--- src/rtl/uart_cmd_bridge_pkg.sv ---
// uart_cmd_bridge_pkg: opcodes, FSM state and status bit positions
// shared by the UART command bridge and its transmit serialiser.
package uart_cmd_bridge_pkg;

   localparam logic [7:0] OP_CLK_HI = 8'h10;
   localparam logic [7:0] OP_CLK_LO = 8'h11;
   localparam logic [7:0] OP_RST_HI = 8'h12;
   localparam logic [7:0] OP_RST_LO = 8'h13;
   localparam logic [7:0] OP_PIN_RD = 8'h20;
   localparam logic [7:0] OP_PIN_WR = 8'h30;
   localparam logic [7:0] OP_ADDR   = 8'h40;
   localparam logic [7:0] OP_WR     = 8'hA0;
   localparam logic [7:0] OP_RD     = 8'hA1;
   localparam logic [7:0] OP_BWR    = 8'hA2;
   localparam logic [7:0] OP_BRD    = 8'hA3;
   localparam logic [7:0] OP_STATUS = 8'hB0;

   typedef enum logic [1:0] {
      IDLE,
      ARG,
      MEM,
      TX
   } state_t;

   localparam int ST_DROP = 0;
   localparam int ST_TMO  = 1;
   localparam int ST_UNK  = 2;

endpackage

--- src/rtl/uart_cmd_bridge_txser.sv ---
// uart_cmd_txser: shifts a loaded word out LSB first over a
// valid/ready byte channel; done marks the last accepted byte.
module uart_cmd_txser (
   input  logic        sys_clk,
   input  logic        sys_rst_n,
   input  logic        load,
   input  logic [31:0] word,
   input  logic [2:0]  nbytes,
   input  logic        tx_ready,
   output logic        tx_valid,
   output logic [7:0]  tx_data,
   output logic        done
);

   logic [23:0] rest;
   logic [2:0]  left;
   logic        xfer;

   assign xfer = tx_valid && tx_ready;
   assign done = xfer && (left == 3'd0);

   always_ff @(posedge sys_clk or negedge sys_rst_n) begin
      if (!sys_rst_n) begin
         tx_valid <= 1'b0;
         tx_data  <= 8'h00;
         rest     <= '0;
         left     <= 3'd0;
      end else if (load) begin
         tx_valid <= 1'b1;
         tx_data  <= word[7:0];
         rest     <= word[31:8];
         left     <= nbytes - 3'd1;
      end else if (xfer) begin
         if (left == 3'd0) begin
            tx_valid <= 1'b0;
         end else begin
            tx_data <= rest[7:0];
            rest    <= {8'h00, rest[23:8]};
            left    <= left - 3'd1;
         end
      end
   end

endmodule

--- src/rtl/uart_cmd_bridge.sv ---
// uart_cmd_bridge: UART command processor driving pin banks and a word bus.
// Define UART_CMD_BRIDGE_TIMEOUT_EN to abort stalled argument phases.
module uart_cmd_bridge
   import uart_cmd_bridge_pkg::*;
#(
   parameter int N_PINS      = 8,
   parameter int ADDR_W      = 24,
   parameter int DATA_BYTES  = 2,
   parameter int TIMEOUT_CYC = 50000
) (
   input  logic                    sys_clk,
   input  logic                    sys_rst_n,
   input  logic                    rx_valid,
   input  logic [7:0]              rx_data,
   output logic                    tx_valid,
   input  logic                    tx_ready,
   output logic [7:0]              tx_data,
   input  logic [8*N_PINS-1:0]     in_pin,
   output logic [8*N_PINS-1:0]     out_pin,
   output logic                    out_clk,
   output logic                    out_rst,
   output logic                    mem_req,
   output logic                    mem_we,
   output logic [ADDR_W-1:0]       mem_addr,
   output logic [8*DATA_BYTES-1:0] mem_wdata,
   input  logic                    mem_ack,
   input  logic [8*DATA_BYTES-1:0] mem_rdata
);

   localparam int AB    = (ADDR_W + 7) / 8;
   localparam int DW    = 8 * DATA_BYTES;
   localparam int ARG_N = (AB > DATA_BYTES) ? AB : DATA_BYTES;

   state_t             state, state_nx;
   logic [7:0]         op, burst, pin_sel;
   logic [1:0]         cnt;
   logic               have_len;
   logic [8*ARG_N-1:0] arg, arg_nx;
   logic [ADDR_W-1:0]  ptr;
   logic [2:0]         status, need;
   logic               last_arg, pin_ok, ack, tmo_hit;
   logic               is_ctl, is_pin_rd, is_pin_wr, is_arg;
   logic               is_rd, is_stat, is_bad;
   logic               tx_load, tx_done;
   logic [31:0]        tx_word;
   logic [2:0]         tx_cnt;

   assign ack       = mem_ack && mem_req;
   assign pin_ok    = int'(rx_data[3:0]) < N_PINS;
   assign is_ctl    = rx_data[7:2] == OP_CLK_HI[7:2];
   assign is_pin_rd = (rx_data[7:4] == OP_PIN_RD[7:4]) && pin_ok;
   assign is_pin_wr = (rx_data[7:4] == OP_PIN_WR[7:4]) && pin_ok;
   assign is_arg    = is_pin_wr || rx_data == OP_ADDR || rx_data == OP_WR
                   || rx_data == OP_BWR || rx_data == OP_BRD;
   assign is_rd     = rx_data == OP_RD;
   assign is_stat   = rx_data == OP_STATUS;
   assign is_bad    = !(is_ctl || is_pin_rd || is_arg || is_rd || is_stat);

   always_comb begin
      need = 3'd1;
      if (op == OP_ADDR)
         need = 3'(AB);
      else if (op == OP_WR || (op == OP_BWR && have_len))
         need = 3'(DATA_BYTES);
   end

   assign last_arg = ({1'b0, cnt} == need - 3'd1);

   always_comb begin
      arg_nx  = arg;
      pin_sel = 8'h00;
      for (int k = 0; k < ARG_N; k++)
         if (cnt == 2'(k)) arg_nx[8*k +: 8] = rx_data;
      for (int k = 0; k < N_PINS; k++)
         if (rx_data[3:0] == 4'(k)) pin_sel = in_pin[8*k +: 8];
   end

`ifdef UART_CMD_BRIDGE_TIMEOUT_EN
   logic [31:0] tmo;

   always_ff @(posedge sys_clk or negedge sys_rst_n) begin
      if (!sys_rst_n)
         tmo <= '0;
      else if (state != ARG || rx_valid)
         tmo <= '0;
      else
         tmo <= tmo + 32'd1;
   end

   assign tmo_hit = (state == ARG) && !rx_valid
                 && (tmo == 32'(TIMEOUT_CYC - 1));
`else
   assign tmo_hit = 1'b0;
`endif

   always_ff @(posedge sys_clk or negedge sys_rst_n) begin
      if (!sys_rst_n) state <= IDLE;
      else            state <= state_nx;
   end

   always_comb begin
      state_nx = state;
      tx_load  = 1'b0;
      tx_word  = '0;
      tx_cnt   = 3'd1;
      unique case (state)
         IDLE: if (rx_valid) begin
            unique case (1'b1)
               is_pin_rd: begin
                  tx_load  = 1'b1;
                  tx_word  = 32'(pin_sel);
                  state_nx = TX;
               end
               is_stat: begin
                  tx_load  = 1'b1;
                  tx_word  = 32'(status);
                  state_nx = TX;
               end
               is_rd:   state_nx = MEM;
               is_arg:  state_nx = ARG;
               default: state_nx = IDLE;
            endcase
         end
         ARG: begin
            if (tmo_hit) begin
               state_nx = IDLE;
            end else if (rx_valid && last_arg) begin
               if (op == OP_BRD || op == OP_WR || (op == OP_BWR && have_len))
                  state_nx = MEM;
               else if (op != OP_BWR)
                  state_nx = IDLE;
            end
         end
         MEM: if (ack) begin
            if (!mem_we) begin
               tx_load  = 1'b1;
               tx_word  = 32'(mem_rdata);
               tx_cnt   = 3'(DATA_BYTES);
               state_nx = TX;
            end else if (burst != 8'd0) begin
               state_nx = ARG;
            end else begin
               state_nx = IDLE;
            end
         end
         TX: if (tx_done)
            state_nx = (op == OP_BRD && burst != 8'd0) ? MEM : IDLE;
         default: state_nx = IDLE;
      endcase
   end

   always_ff @(posedge sys_clk or negedge sys_rst_n) begin
      if (!sys_rst_n) begin
         op        <= 8'h00;
         burst     <= 8'h00;
         cnt       <= 2'd0;
         have_len  <= 1'b0;
         arg       <= '0;
         ptr       <= '0;
         status    <= 3'd0;
         out_pin   <= '0;
         out_clk   <= 1'b0;
         out_rst   <= 1'b0;
         mem_req   <= 1'b0;
         mem_we    <= 1'b0;
         mem_addr  <= '0;
         mem_wdata <= '0;
      end else begin
         if (rx_valid && (state == MEM || state == TX))
            status[ST_DROP] <= 1'b1;
         unique case (state)
            IDLE: if (rx_valid) begin
               op       <= rx_data;
               cnt      <= 2'd0;
               have_len <= 1'b0;
               burst    <= 8'h00;
               if (rx_data == OP_CLK_HI) out_clk <= 1'b1;
               if (rx_data == OP_CLK_LO) out_clk <= 1'b0;
               if (rx_data == OP_RST_HI) out_rst <= 1'b1;
               if (rx_data == OP_RST_LO) out_rst <= 1'b0;
               if (is_stat) status <= 3'd0;
               if (is_bad)  status[ST_UNK] <= 1'b1;
               if (is_rd) begin
                  mem_req  <= 1'b1;
                  mem_we   <= 1'b0;
                  mem_addr <= ptr;
               end
            end
            ARG: begin
               if (tmo_hit) begin
                  status[ST_TMO] <= 1'b1;
                  cnt            <= 2'd0;
               end else if (rx_valid) begin
                  arg <= arg_nx;
                  cnt <= cnt + 2'd1;
                  if (last_arg) begin
                     cnt <= 2'd0;
                     if (op[7:4] == OP_PIN_WR[7:4]) begin
                        for (int k = 0; k < N_PINS; k++)
                           if (op[3:0] == 4'(k)) out_pin[8*k +: 8] <= rx_data;
                     end else if (op == OP_ADDR) begin
                        ptr <= arg_nx[ADDR_W-1:0];
                     end else if (op == OP_BRD || (op == OP_BWR && !have_len)) begin
                        burst    <= rx_data;
                        have_len <= 1'b1;
                        if (op == OP_BRD) begin
                           mem_req  <= 1'b1;
                           mem_we   <= 1'b0;
                           mem_addr <= ptr;
                        end
                     end else begin
                        mem_req   <= 1'b1;
                        mem_we    <= 1'b1;
                        mem_addr  <= ptr;
                        mem_wdata <= arg_nx[DW-1:0];
                     end
                  end
               end
            end
            MEM: if (ack) begin
               mem_req <= 1'b0;
               ptr     <= ptr + ADDR_W'(1);
               if (mem_we && burst != 8'd0) burst <= burst - 8'd1;
            end
            TX: if (tx_done && op == OP_BRD && burst != 8'd0) begin
               // next burst word is requested only once the last byte left
               burst    <= burst - 8'd1;
               mem_req  <= 1'b1;
               mem_we   <= 1'b0;
               mem_addr <= ptr;
            end
            default: ;
         endcase
      end
   end

   uart_cmd_txser u_txser (
      .sys_clk   (sys_clk),
      .sys_rst_n (sys_rst_n),
      .load      (tx_load),
      .word      (tx_word),
      .nbytes    (tx_cnt),
      .tx_ready  (tx_ready),
      .tx_valid  (tx_valid),
      .tx_data   (tx_data),
      .done      (tx_done)
   );

endmodule

--- config.mk ---
export PLATFORM = asap7
export DESIGN_NAME = uart_cmd_bridge
export DESIGN_NICKNAME = d
export VERILOG_FILES = /design/src/rtl/uart_cmd_bridge_pkg.sv /design/src/rtl/uart_cmd_bridge_txser.sv /design/src/rtl/uart_cmd_bridge.sv
export SDC_FILE = /design/constraint.sdc
export NUM_CORES = 1
export LEC_CHECK = 0
export ABC_CLOCK_PERIOD_IN_PS = 355
export BUFFER_PORTS_ARGS = -buffer_cell BUFx2_ASAP7_75t_R
export CAP_MARGIN = 0
export CORE_MARGIN = 0.5
export CORE_UTILIZATION = 55
export CORNER = BC
export DETAILED_ROUTE_END_ITERATION = 16
export PLACE_DENSITY = 0.79
export SETUP_SLACK_MARGIN = 10.0
export SYNTH_ARGS = -nofsm -noshare
export SYNTH_HDL_FRONTEND = slang
export SYNTH_SLANG_ARGS = --single-unit
--- constraint.sdc ---
# times in ps, capacitances in fF
create_clock -name sys_clk -period 355 [get_ports sys_clk]
set_input_delay 71 -clock sys_clk [delete_from_list [all_inputs] [get_ports sys_clk]]
set_output_delay 71 -clock sys_clk [all_outputs]
set_load 3 [all_outputs]
Word level (Yosys, flattened, before mapping). Cells that the tools add are included.

Flip-flop bits (word level): 215. Input bits: 93. Output and inout port bits: 117. Word-level logic and storage cells: 273.

$add $sub $neg: 6. $lt $le $gt $ge: 1. Equal/unequal tests: 56. Multiplexer cells: 116. Bitwise operators: 3. Reduce and logical (&&, ||, !) cells: 64.

Operators by type and width (count): two-way mux 24 bit (17); two-way mux 8 bit (24); one-hot mux 24 bit (3 select lines) (1); == test 8 bit (second input constant) (8); one-hot mux 24 bit (2 select lines) (1); AND reduction 5 bit (9); two-way mux 1 bit (41); == test 4 x 3 -> 1 bit (second input constant) (8); == test 8 x 5 -> 1 bit (second input constant) (4); two-way mux 16 bit (2); one-hot mux 16 bit (2 select lines) (1); one-hot mux 8 bit (4 select lines) (1); two-way mux 2 bit (15); == test 4 x 2 -> 1 bit (second input constant) (7); AND reduction 9 bit (3); != test 2 bit (second input constant) (13); adder 24 x 1 -> 24 bit (second input constant) (1); == test 8 x 7 -> 1 bit (second input constant) (2); one-hot mux 8 bit (2 select lines) (1); two-way mux 3 bit (5); logical AND 1 bit (13); logical OR 1 bit (13); AND reduction 3 bit (4); AND reduction 6 bit (2); other kinds (30) (50).

Longest topological paths before layout. Gate-level depths: netlist (run 1).

Depth after elaboration: 13. Gate-level depth with buffers: 11.

Cells and area by module. A second synthesis (run 1) with hierarchy kept.

Cells, all modules: 1268. Area total of the unflattened synthesis: 179.203 um^2.

Modules (own cells, without submodules): uart_cmd_bridge (times used 1, cells each 1097, area an instance 150.014 um^2); uart_cmd_txser (times used 1, cells each 171, area an instance 29.189 um^2).

Least setup slack after synthesis (run 1). No wires, ideal clock.

Path kind: input to register. From: in rx_data[7]. To: reg mem_wdata[15]. Setup time: 14.7 ps. Data arrival time: 282.2 ps. Required time: 340.3 ps. Slack: 58.2 ps. Cell stages on the path: 10. Path buffers: 3. Path through: BUFx2 -> INVx1 -> OR4x1 -> OA211x2 -> AO211x2 -> OR4x1 -> BUFx3 -> NOR2x1 -> BUFx3 -> OA21x2.

Cells in the longest elaborated chain, start to end: 1.

RTL lines: from (decl) (RTL line uart_cmd_bridge.sv:14) `input logic [7:0] rx_data,`; two-way mux 8 bit (RTL line uart_cmd_bridge.sv:73) `if (cnt == 2'(k)) arg_nx[8*k +: 8] = rx_data;`; to (signal assigned) (RTL line uart_cmd_bridge.sv:215) `mem_wdata <= arg_nx[DW-1:0];`; to (decl) (RTL line uart_cmd_bridge.sv:25) `output logic [8*DATA_BYTES-1:0] mem_wdata,`.

No other way between the ends. A chain may end at the register's enable or synchronous reset.

Worst setup path after layout (run 1).
From: reg op[2]. To: reg out_pin[15].

Cells in the longest elaborated chain, start to end: 8. Elaborated cells between the ends (all ways): 11. Those cells by class: 1 x add/sub; 5 x eq/ne; 2 x mux; 3 x reduce/logical.

RTL lines: from (decl) (RTL line uart_cmd_bridge.sv:35) `logic [7:0] op, burst, pin_sel;`; from (signal assigned) (RTL line uart_cmd_bridge.sv:173) `op <= rx_data;`; == test 8 bit (RTL line uart_cmd_bridge.sv:63) `else if (op == OP_WR || (op == OP_BWR && have_len))`; logical AND 1 bit (RTL line uart_cmd_bridge.sv:63); logical OR 1 bit (RTL line uart_cmd_bridge.sv:63); two-way mux 2 bit (RTL line uart_cmd_bridge.sv:63); two-way mux 3 bit (RTL line uart_cmd_bridge.sv:61) `if (op == OP_ADDR)`; subtractor 3 x 1 -> 3 bit (RTL line uart_cmd_bridge.sv:67) `assign last_arg = ({1'b0, cnt} == need - 3'd1);`; == test 2 x 3 -> 1 bit (RTL line uart_cmd_bridge.sv:67); AND reduction 5 bit (no source line) (*); to (signal, indexed assignment) (RTL line uart_cmd_bridge.sv:200) `if (op[3:0] == 4'(k)) out_pin[8*k +: 8] <= rx_data;`; to (decl) (RTL line uart_cmd_bridge.sv:19) `output logic [8*N_PINS-1:0] out_pin,`.

Mark *: on every way between the ends. The rest lies on a longest branch, timed or not.

==> results of run 1 <==
## sequential cells by signal (all words and copies together) (netlist names)
signal	flops
arg	24
burst	8
cnt	2
have_len	1
mem_addr	24
mem_req	1
mem_wdata	16
mem_we	1
op	8
out_clk	1
out_pin	64
out_rst	1
ptr	24
state	2
status	2
u_txser.left	3
u_txser.rest	8
u_txser.tx_data	8
u_txser.tx_valid	1
## metal layers
layer,up-vias,track usage,share of wire
M1,4601,-,-
M2,6725,0.3242,0.35
M3,1000,0.2589,0.48
M4,112,0.04692,0.15
M5,0,0.02517,0.022
M6,0,0,0
M7,-,0,0
## report_power, final
group          leakage (nW)  internal [W]  switching (W)
clock network          4.36      0.000312       0.000330
logic                  89.4      0.000101       0.000134
registers              23.7      0.000680      0.0000157
## kinds of logic after synthesis
kind of cell              count (synthesis)  share of synthesized area
AOI/OAI and AO/OA                       366                     0.2443
xor gates and xnor gates                  3                   0.002946
buffers and inverters                   265                    0.08740
DFF                                     199                     0.4619
other                                     1                  0.0002678
and+or+nand+nor                         363                     0.2032
## placed cells by master, fill, tap and decap left out, types with 2 or more instances in the layout
master	instances
AO22x1	24
NAND3x1	2
OA21x2	144
AO33x2	5
OA211x2	18
AND4x1	14
AND5x1	6
AO21x1	85
OA33x2	6
INVx1	184
AOI211x1	2
AOI21x1	35
AO211x2	2
INVx4	5
BUFx2	209
DFFASRHQNx1	199
INVx2	2
AND2x2	36
AO222x2	2
OR2x2	10
AND3x1	39
BUFx3	28
NAND2x1	121
INVx5	3
BUFx4	2
AOI22x1	11
OR3x1	58
OR5x1	5
TIEHIx1	199
NOR2x1	46
INVx3	2
XNOR2x2	3
OR4x1	20
BUFx10	16
AO221x1	9
OAI21x1	11
AO32x1	10
BUFx6f	2
NOR3x1	3
## cells in the mapped netlist (5+ instances only)
library cell,number,area (µm²)
BUFx3,21,1.837
AO32x1,10,1.166
AO221x1,9,1.312
NAND2x1,121,10.59
DFFASRHQNx1,199,75.44
AO33x2,5,0.7290
AND4x1,14,1.429
OA21x2,144,14.70
OAI21x1,11,1.283
INVx1,184,8.048
AO21x1,85,7.436
AND3x1,39,3.412
AO22x1,24,3.149
OA33x2,6,0.8748
OR5x1,5,0.5832
NOR2x1,46,4.024
OR2x2,10,0.8748
AOI22x1,11,1.604
AOI21x1,35,4.082
BUFx2,57,4.155
AND5x1,6,0.6998
AND2x2,36,3.149
OA211x2,18,2.100
OR4x1,20,2.041
OR3x1,58,5.074
## worst max-delay path: cells and delay by family (launching register included)
kind | cells | cell delay [ps]
compound gates | 1 | 18
xor+xnor | 1 | 29
flops | 1 | 58
simple gates | 5 | 202
## per-stage QoR
stage	area [µm²]	setup WS, ps	power, W	std cells
CTS	192.8	32.13	0.001576	1712
finish	192.8	29.02	0.001573	1712
floorplan	172.0	58.17	0.0008636	1395
detailed placement	187.5	35.18	0.0009455	1681
global placement	187.5	41.48	0.0009435	1681
global route	192.8	22.67	0.001611	1712
## cell type report
| type | instances | share of cell area |
|---|---|---|
| flip-flops and latches | 199 | 0.3913 |
| multi-input cells | 732 | 0.3816 |
| repair buffers | 239 | 0.09340 |
| tie cells | 199 | 0.04515 |
| inverters | 186 | 0.04235 |
| clock buffers | 19 | 0.01906 |
| well taps | 126 | 0.01906 |
| clock inverters | 12 | 0.008093 |
## path summary, 6_finish.rpt
kind / start / to / slack, ps / cells past startpoint
worst max-delay path: op[2] / out_pin[15] / 29 / 7
worst min-delay path: sys_rst_n / u_txser.rest[7] / 13 / 1
worst max register to register: op[2] / out_pin[15] / 29 / 7
worst min register to register: u_txser.tx_data[2] / u_txser.tx_data[2] / 39 / 1
max in group asynchronous: sys_rst_n / out_pin[3] / 237 / 2
min in group sys_clk: mem_rdata[15] / u_txser.rest[7] / 17 / 2
==> results.toml, run 1 <==
[status]
outcome = "finished clean"

[sta]
rsz0062_at_grt = "no"
maxSlewViolCount = 0
final.min_clock_period_ps = 326.0
relSlewSlack = 0.3525
skew_ps = 5.910
tightest_slew_ps = 207.2
setup_tns_ps = 0
min_period_over_period = 0.9183
final_hold_viol_count = 0
fmax_mhz = 3068
final-setup-viol-count = 0
fin_hold_ws_ps = 12.68

[route]
via_count = 12440
drt-total-wl_um = 3583
drcViolationCount = 0
wl_m2_um = 1248
drt-pass1-iter-count = 6
vias_per_cell = 7.265
wl_m4_um = 520
ant_nets = 0
wl_per_cell_um = 2.093
drt-initial-drc-count = 445
m3_wirelength_um = 1733

[synthesis]
synthesis.area_um2 = 163.3
synth.avg_cell_area_um2 = 0.1364
yosysSeqAreaShare = 0.4619
synth-main-ff-cell = "DFFASRHQNx1"
syn_inst = 1197
synth_cell_types = 39
yosysWarningCount = 1
synthArstFlopShare = 1.000
synth.ff_latch_count = 199

[power]
p_leak_nw = 117.5
p_per_area_nw_per_um2 = 8158
vdd_drop_max_mv = 3.535

[clock_network]
cts_buffer_depth = 2
cts_hold_buf = 0
cts_sinks = 199
cts_root_buf = "BUFx4"
cts_buffers = 17
postCtsResizedCells = 0
worstSkewPairLatency_ps = 66
htree_levels = 4
path_clk_slew_ps = 16
cts_tree = "done"
postCtsSetupRepairBufs = 0

[final_layout]
drive_above_1_share = 0.3165
area_growth_syn_to_layout_pct = 18.04
diodes = 0
multi_input_area_um2 = 73.56
fill_cells = 1593
nets = 1667
final-seq-area_um2 = 75.44
utilization = 0.6600

[setup_path]
cpMaxStageDelayCell = "OR4x1"
required_ps = 405
slowest_delay_ps = 68
crit_arrival_ps = 376
cp_common_cell = "OR4x1"
path_class = "reg2reg"
crit_chain = "AND3x2, AND5x1, XNOR2x2, OR4x1, OR4x1, NAND2x1, OA21x2"
cp_max_fo = 16
cp-end-kind = "register"
critPathLaunchType = "register"

[placement]
place_congestion = 0.5906
port_buffers = 209
dpl.hpwl_um = 2596

[die]
initial_core_util = 0.5591
core_area_um2 = 292.1
dieWidth_um = 18.23
fp.dieArea_um2 = 332.4
num_rows = 63
die_h_um = 18.23
io_pins = 210

[grt]
grt-ovfl-total = 0
grt_max_degree = 71
grt_usage = 0.1326
grt_pass1_vias = 11050
grt_pass1_wl_um = 5573

[min_path]
hold_path.class = "in2async"

[run]
max-cap-violations = 0
(Power assumes the default switching activity.)
==> run 2: changes to the inputs <==
--- a/config.mk
+++ b/config.mk
@@ -5,6 +5,7 @@
 export SDC_FILE = /design/constraint.sdc
 export NUM_CORES = 1
 export LEC_CHECK = 0
+export ABC_AREA = 1
 export ABC_CLOCK_PERIOD_IN_PS = 355
 export BUFFER_PORTS_ARGS = -buffer_cell BUFx2_ASAP7_75t_R
 export CAP_MARGIN = 0
==> results.toml, run 2 <==
[synthesis]
synth_cell_types = 43
yosysTopAreaCell = "DFFASRHQNx1"
synth-main-ff-cell = "DFFASRHQNx1"
yosysWarningCount = 1
synth.avg_cell_area_um2 = 0.1315
synth.ff_latch_count = 199
syn_inst = 1387
synth_common_cells = "234 x NOR2x1, 216 x INVx1, 199 x DFFASRHQNx1"
synthesis.area_um2 = 182.4
synthArstFlopShare = 1.000
ys_top_cells_by_area = "DFFASRHQNx1 41%, NOR2x1 11%, NAND2x1 8.7%, INVx1 5.2%, AO21x1 5.1%"
synthMostInstantiatedCell = "NOR2x1"
yosys.area.top_type_share = 0.4136
yosysSeqAreaShare = 0.4136

[sta]
rsz0062_at_grt = "no"
final.min_clock_period_ps = 318.3
fmax_mhz = 3142
fin_hold_ws_ps = 10.76
tightest_slew_ps = 178.0
relSlewSlack = 0.4436
maxSlewViolCount = 0
skew_ps = 5.706
min_period_over_period = 0.8966
final-setup-viol-count = 0
final_hold_viol_count = 0
fin_ws_ps = 36.71
setup_tns_ps = 0

[min_path]
hold_path.class = "in2async"

[setup_path]
reg2reg_slack_ps = 37
required_ps = 404
crit_arrival_ps = 368
path_class = "reg2reg"
timing.rr.start = "op[0]"
cp-end-kind = "register"
crit_start = "op[0]"
critPathLaunchType = "register"
endpoint = "ptr[23]"
cp_max_fo = 19
r2r_end = "ptr[23]"
rr_worst_depth = 10

[placement]
dpl.hpwl_um = 2867
place_congestion = 0.6149
port_buffers = 209
place_ws_ps = 45.43
dp.cells = 1897

[final_layout]
multi_input_area_um2 = 91.33
layout_common_cells = "234 x NOR2x1, 216 x INVx1, 209 x BUFx2"
final_common_cell = "NOR2x1"
largest_reg_flops = 64
utilization = 0.6525
final-seq-area_um2 = 75.44
diodes = 0
fill_cells = 1778
regMostFlops = "out_pin"
fin_cells = 1929
drive_above_1_share = 0.2279
nets = 1875
area_growth_syn_to_layout_pct = 17.43

[power]
p_seq_frac = 0.322
vdd_drop_max_mv = 6.236
switchingPower_w = 0.001842
switching_share = 0.4463
pwr-share-comb = 0.510
p_per_area_nw_per_um2 = 19270
power.internal_w = 0.002285
p_leak_nw = 110.3
clock_power_share = 0.168

[die]
die_h_um = 19.21
fp.dieArea_um2 = 369.0
num_rows = 67
core_area_um2 = 328.2
dieWidth_um = 19.21
initial_core_util = 0.5557
io_pins = 210

[route]
drcViolationCount = 0
drt-pass1-iter-count = 4
m3_wirelength_um = 1917
via_count = 13190
drt-initial-drc-count = 300
drt-total-wl_um = 3808
vias_per_cell = 6.839
ant_nets = 0
wl_m4_um = 414
wl_per_cell_um = 1.974
wl_m2_um = 1323

[clock_network]
htree_levels = 4
path_clk_slew_ps = 16
worstSkewPairLatency_ps = 67
cts_buffers = 17
postCtsSetupRepairBufs = 0
cts_buffer_depth = 2
postCtsResizedCells = 0
cts_hold_buf = 0
cts_tree = "done"
cts_sinks = 199
cts_root_buf = "BUFx4"

[status]
outcome = "finished clean"

[grt]
grt_usage = 0.1276
grt-ovfl-total = 0
grt_pass1_wl_um = 6007
grt_max_degree = 64
grt_pass1_vias = 12050

[run]
max-cap-violations = 0
## run 2: cell count changes in the layout (fill, tap and decap cells not counted), sizes merged, moves of 17 or more
cell / change
AO21: +21
AOI21: +24
INV: +35
NAND2: +74
NAND3: +35
NOR2: +193
OA21: -86
OA211: -17
OAI21: +46
OR3: -57
OR4: -18
## run 2: layout make-up
type / count / share of cell area
clock buffers: 21 / 0.01906
clock inverters: 11 / 0.01069
inverters: 225 / 0.04738
multi-input cells: 900 / 0.4264
flip-flops and latches: 199 / 0.3522
well taps: 134 / 0.01824
tie cells: 199 / 0.04064
repair buffers: 240 / 0.08530
## run 2: kinds of logic (layout without fill, tap and decap cells)
| kind of cell | Yosys count | in the layout | share of synthesized area |
|---|---|---|---|
| xor gates and xnor gates | 15 | 15 | 0.01327 |
| buffers and inverters | 287 | 497 | 0.08538 |
| DFF | 199 | 199 | 0.4136 |
| and+or+nand+nor | 561 | 561 | 0.2955 |
| other | 1 | 199 | 0.0002398 |
| AOI/OAI and AO/OA | 324 | 324 | 0.1919 |
## run 2: layer usage
layer	vias up	part of all wire	track usage
M1	4965	-	-
M2	7154	0.35	0.3064
M3	893	0.50	0.2585
M4	180	0.11	0.02778
M5	0	0.040	0.03434
M6	0	0	0
M7	-	0	0
## run 2: critical path, stage by stage (launching register included)
cell	delay, ps
DFFASRHQNx1	61
NAND2x2	31
NOR2x2	20
NAND2x2	17
XOR2x1	19
OAI21x1	25
NAND2x2	30
NAND2x2	33
INVx5	29
OAI21x1	15
OAI21x1	11
## run 2: worst min-delay path by stage
stage / slack [ps] / to / startpoint / cells past startpoint
floorplan: 37 / mem_req / mem_req / 1
global placement: 38 / mem_req / mem_req / 1
detailed placement: 38 / mem_req / mem_req / 1
CTS: 14 / u_txser.rest[1] / mem_rdata[9] / 3
global route: 8 / mem_wdata[1] / sys_rst_n / 1
finish: 11 / mem_wdata[1] / sys_rst_n / 1
## run 2: power groups by stage
stage	registers, W	logic, W	clock network, W
2_1_floorplan	0.00133	0.00178	0
3_3_place_gp	0.00135	0.00207	0
3_5_place_dp	0.00135	0.00210	0
4_1_cts	0.00133	0.00210	0.000700
5_1_grt	0.00134	0.00220	0.000727
6_report	0.00133	0.00210	0.000693
## run 2: through the flow
step | total power (W) | cell area (µm²)
after floorplan | 0.003107 | 191.0
after global placement | 0.003420 | 207.8
after detailed placement | 0.003444 | 207.8
after CTS | 0.004135 | 214.2
after global routing | 0.004270 | 214.2
final | 0.004127 | 214.2
==> run 3: changes to the inputs <==
--- a/config.mk
+++ b/config.mk
@@ -9,6 +9,7 @@
 export ABC_CLOCK_PERIOD_IN_PS = 355
 export BUFFER_PORTS_ARGS = -buffer_cell BUFx2_ASAP7_75t_R
 export CAP_MARGIN = 0
+export CORE_ASPECT_RATIO = 1.4
 export CORE_MARGIN = 0.5
 export CORE_UTILIZATION = 55
 export CORNER = BC
==> results.toml, run 3 (synthesized netlist as in run 2, its figures left out) <==
[status]
outcome = "finished clean"

[min_path]
holdCritStartpoint = "mem_rdata[14]"
whs_path_depth = 3
hold_path.class = "in2reg"
hold_end = "u_txser.rest[6]"

[grt]
grt_pass1_wl_um = 6255
grt-ovfl-total = 0
grt_usage = 0.1338
grt_max_degree = 65
grt_pass1_vias = 12280

[final_layout]
utilization = 0.6593
area_growth_syn_to_layout_pct = 18.24
nets = 1873
final-seq-area_um2 = 75.44
largest_reg_flops = 64
layout_common_cells = "234 x NOR2x1, 216 x INVx1, 211 x BUFx2"
regMostFlops = "out_pin"
diodes = 0
multi_input_area_um2 = 91.33
final_common_cell = "NOR2x1"
drive_above_1_share = 0.2270
fill_cells = 1780

[power]
power.internal_w = 0.002465
power.total_w = 0.004326
p_leak_nw = 112.1
clock_power_share = 0.200
vdd_drop_max_mv = 7.975
p_seq_frac = 0.309
switchingPower_w = 0.001861
pwr-share-comb = 0.491
p_per_area_nw_per_um2 = 20060
switching_share = 0.4301

[setup_path]
cp_max_fo = 14
slowest_delay_ps = 60
cp-end-kind = "register"
rr_worst_depth = 10
cp_common_cell = "NAND2x2"
cpMaxStageDelayCell = "DFFASRHQNx1"
r2r_end = "ptr[10]"
timing.rr.start = "op[0]"
crit_arrival_ps = 366
path_class = "reg2reg"
required_ps = 410
reg2reg_slack_ps = 43
crit_chain = "NAND2x2, NOR2x2, NAND2x2, XOR2x1, OAI21x1, NAND2x2, NAND2x2, BUFx6f, AND2x2, AO21x1"
critPathLaunchType = "register"

[route]
wl_m2_um = 1227
drt-initial-drc-count = 248
wl_m4_um = 388
drt-pass1-iter-count = 4
drcViolationCount = 0
drt-total-wl_um = 4017
wl_per_cell_um = 2.059
via_count = 13230
vias_per_cell = 6.781
m3_wirelength_um = 2248
ant_nets = 0

[clock_network]
cts_hold_buf = 0
worstSkewPairLatency_ps = 62
cts_buffers = 17
htree_levels = 4
postCtsSetupRepairBufs = 0
cts_sinks = 199
postCtsResizedCells = 0
cts_tree = "done"
cts_root_buf = "BUFx8"
cts_buffer_depth = 2
path_clk_slew_ps = 14

[sta]
min_period_over_period = 0.8775
rsz0062_at_grt = "no"
tightest_slew_ps = 148.4
fin_hold_ws_ps = 21.57
skew_ps = 6.491
relSlewSlack = 0.5361
final-setup-viol-count = 0
final_hold_viol_count = 0
final.min_clock_period_ps = 311.5
fmax_mhz = 3210
maxSlewViolCount = 0
setup_tns_ps = 0

[die]
num_rows = 79
fp.dieArea_um2 = 369.5
die_h_um = 22.55
initial_core_util = 0.5575
io_pins = 210
core_area_um2 = 327.1
dieWidth_um = 16.39

[placement]
place_congestion = 0.6394
port_buffers = 209
dpl.hpwl_um = 3073

[run]
max-cap-violations = 0
## run 3: cell count changes in the layout (fill, tap and decap cells not counted)
| cell | delta |
|---|---|
| BUFx2 | +2 |
| INVx5 | -2 |
| BUFx3 | -3 |
| CKINVDCx6p67 | -3 |
| BUFx6f | +1 |
| BUFx8 | +2 |
| BUFx4 | -1 |
| BUFx16f | +16 |
| INVx3 | +3 |
| CKINVDCx5p33 | -1 |
| BUFx10 | -16 |
## run 3: worst max-delay path: cells and delay by family, from the launching register on
kind	cells	cell delay (ps)
AO/OA/AOI/OAI	2	42
flip-flops	1	60
XOR/XNOR	1	19
AND/OR/NAND/NOR	6	150
buffers and inverters	1	26
## run 3: cell type report
| type | instances | area share |
|---|---|---|
| Clock inverter | 8 | 0.004327 |
| Tie cell | 199 | 0.04036 |
| Timing Repair Buffer | 238 | 0.08417 |
| Inverter | 225 | 0.04706 |
| Tap cell | 158 | 0.02136 |
| Clock buffer | 24 | 0.02941 |
| Sequential cell | 199 | 0.3498 |
| Multi-Input combinational cell | 900 | 0.4235 |
## run 3: per-layer routing
layer	vias to the layer above	global-route usage	part of all wire
M1	4961	-	-
M2	7206	0.2855	0.31
M3	882	0.3027	0.56
M6	2	0	0
M4	176	0.02256	0.097
M7	-	0	0.00050
M5	2	0.03902	0.037
## run 3: through the flow
stage | cell area, µm² | setup WS [ps] | instances
2_1_floorplan | 191.0 | 75.12 | 1585
3_3_place_gp | 208.4 | 43.28 | 1919
3_5_place_dp | 208.4 | 38.09 | 1919
4_1_cts | 215.7 | 46.05 | 1951
5_1_grt | 215.7 | 32.60 | 1951
6_report | 215.7 | 43.48 | 1951
## run 3: worst max path at each step
stage	start	to	slack, ps
final	op[0]	ptr[10]	43
after global routing	op[1]	mem_addr[10]	33
after CTS	op[0]	ptr[10]	46
after detailed placement	rx_data[0]	mem_addr[14]	38
after global placement	rx_data[0]	mem_addr[11]	43
after floorplan	rx_data[1]	u_txser.tx_data[6]	75
## run 3: power by group through the flow
stage	combinational, W	clock [W]	sequential [W]
4_1_cts	0.00213	0.000872	0.00133
3_3_place_gp	0.00210	0	0.00134
2_1_floorplan	0.00178	0	0.00133
3_5_place_dp	0.00212	0	0.00135
6_report	0.00213	0.000865	0.00134
5_1_grt	0.00222	0.000896	0.00135
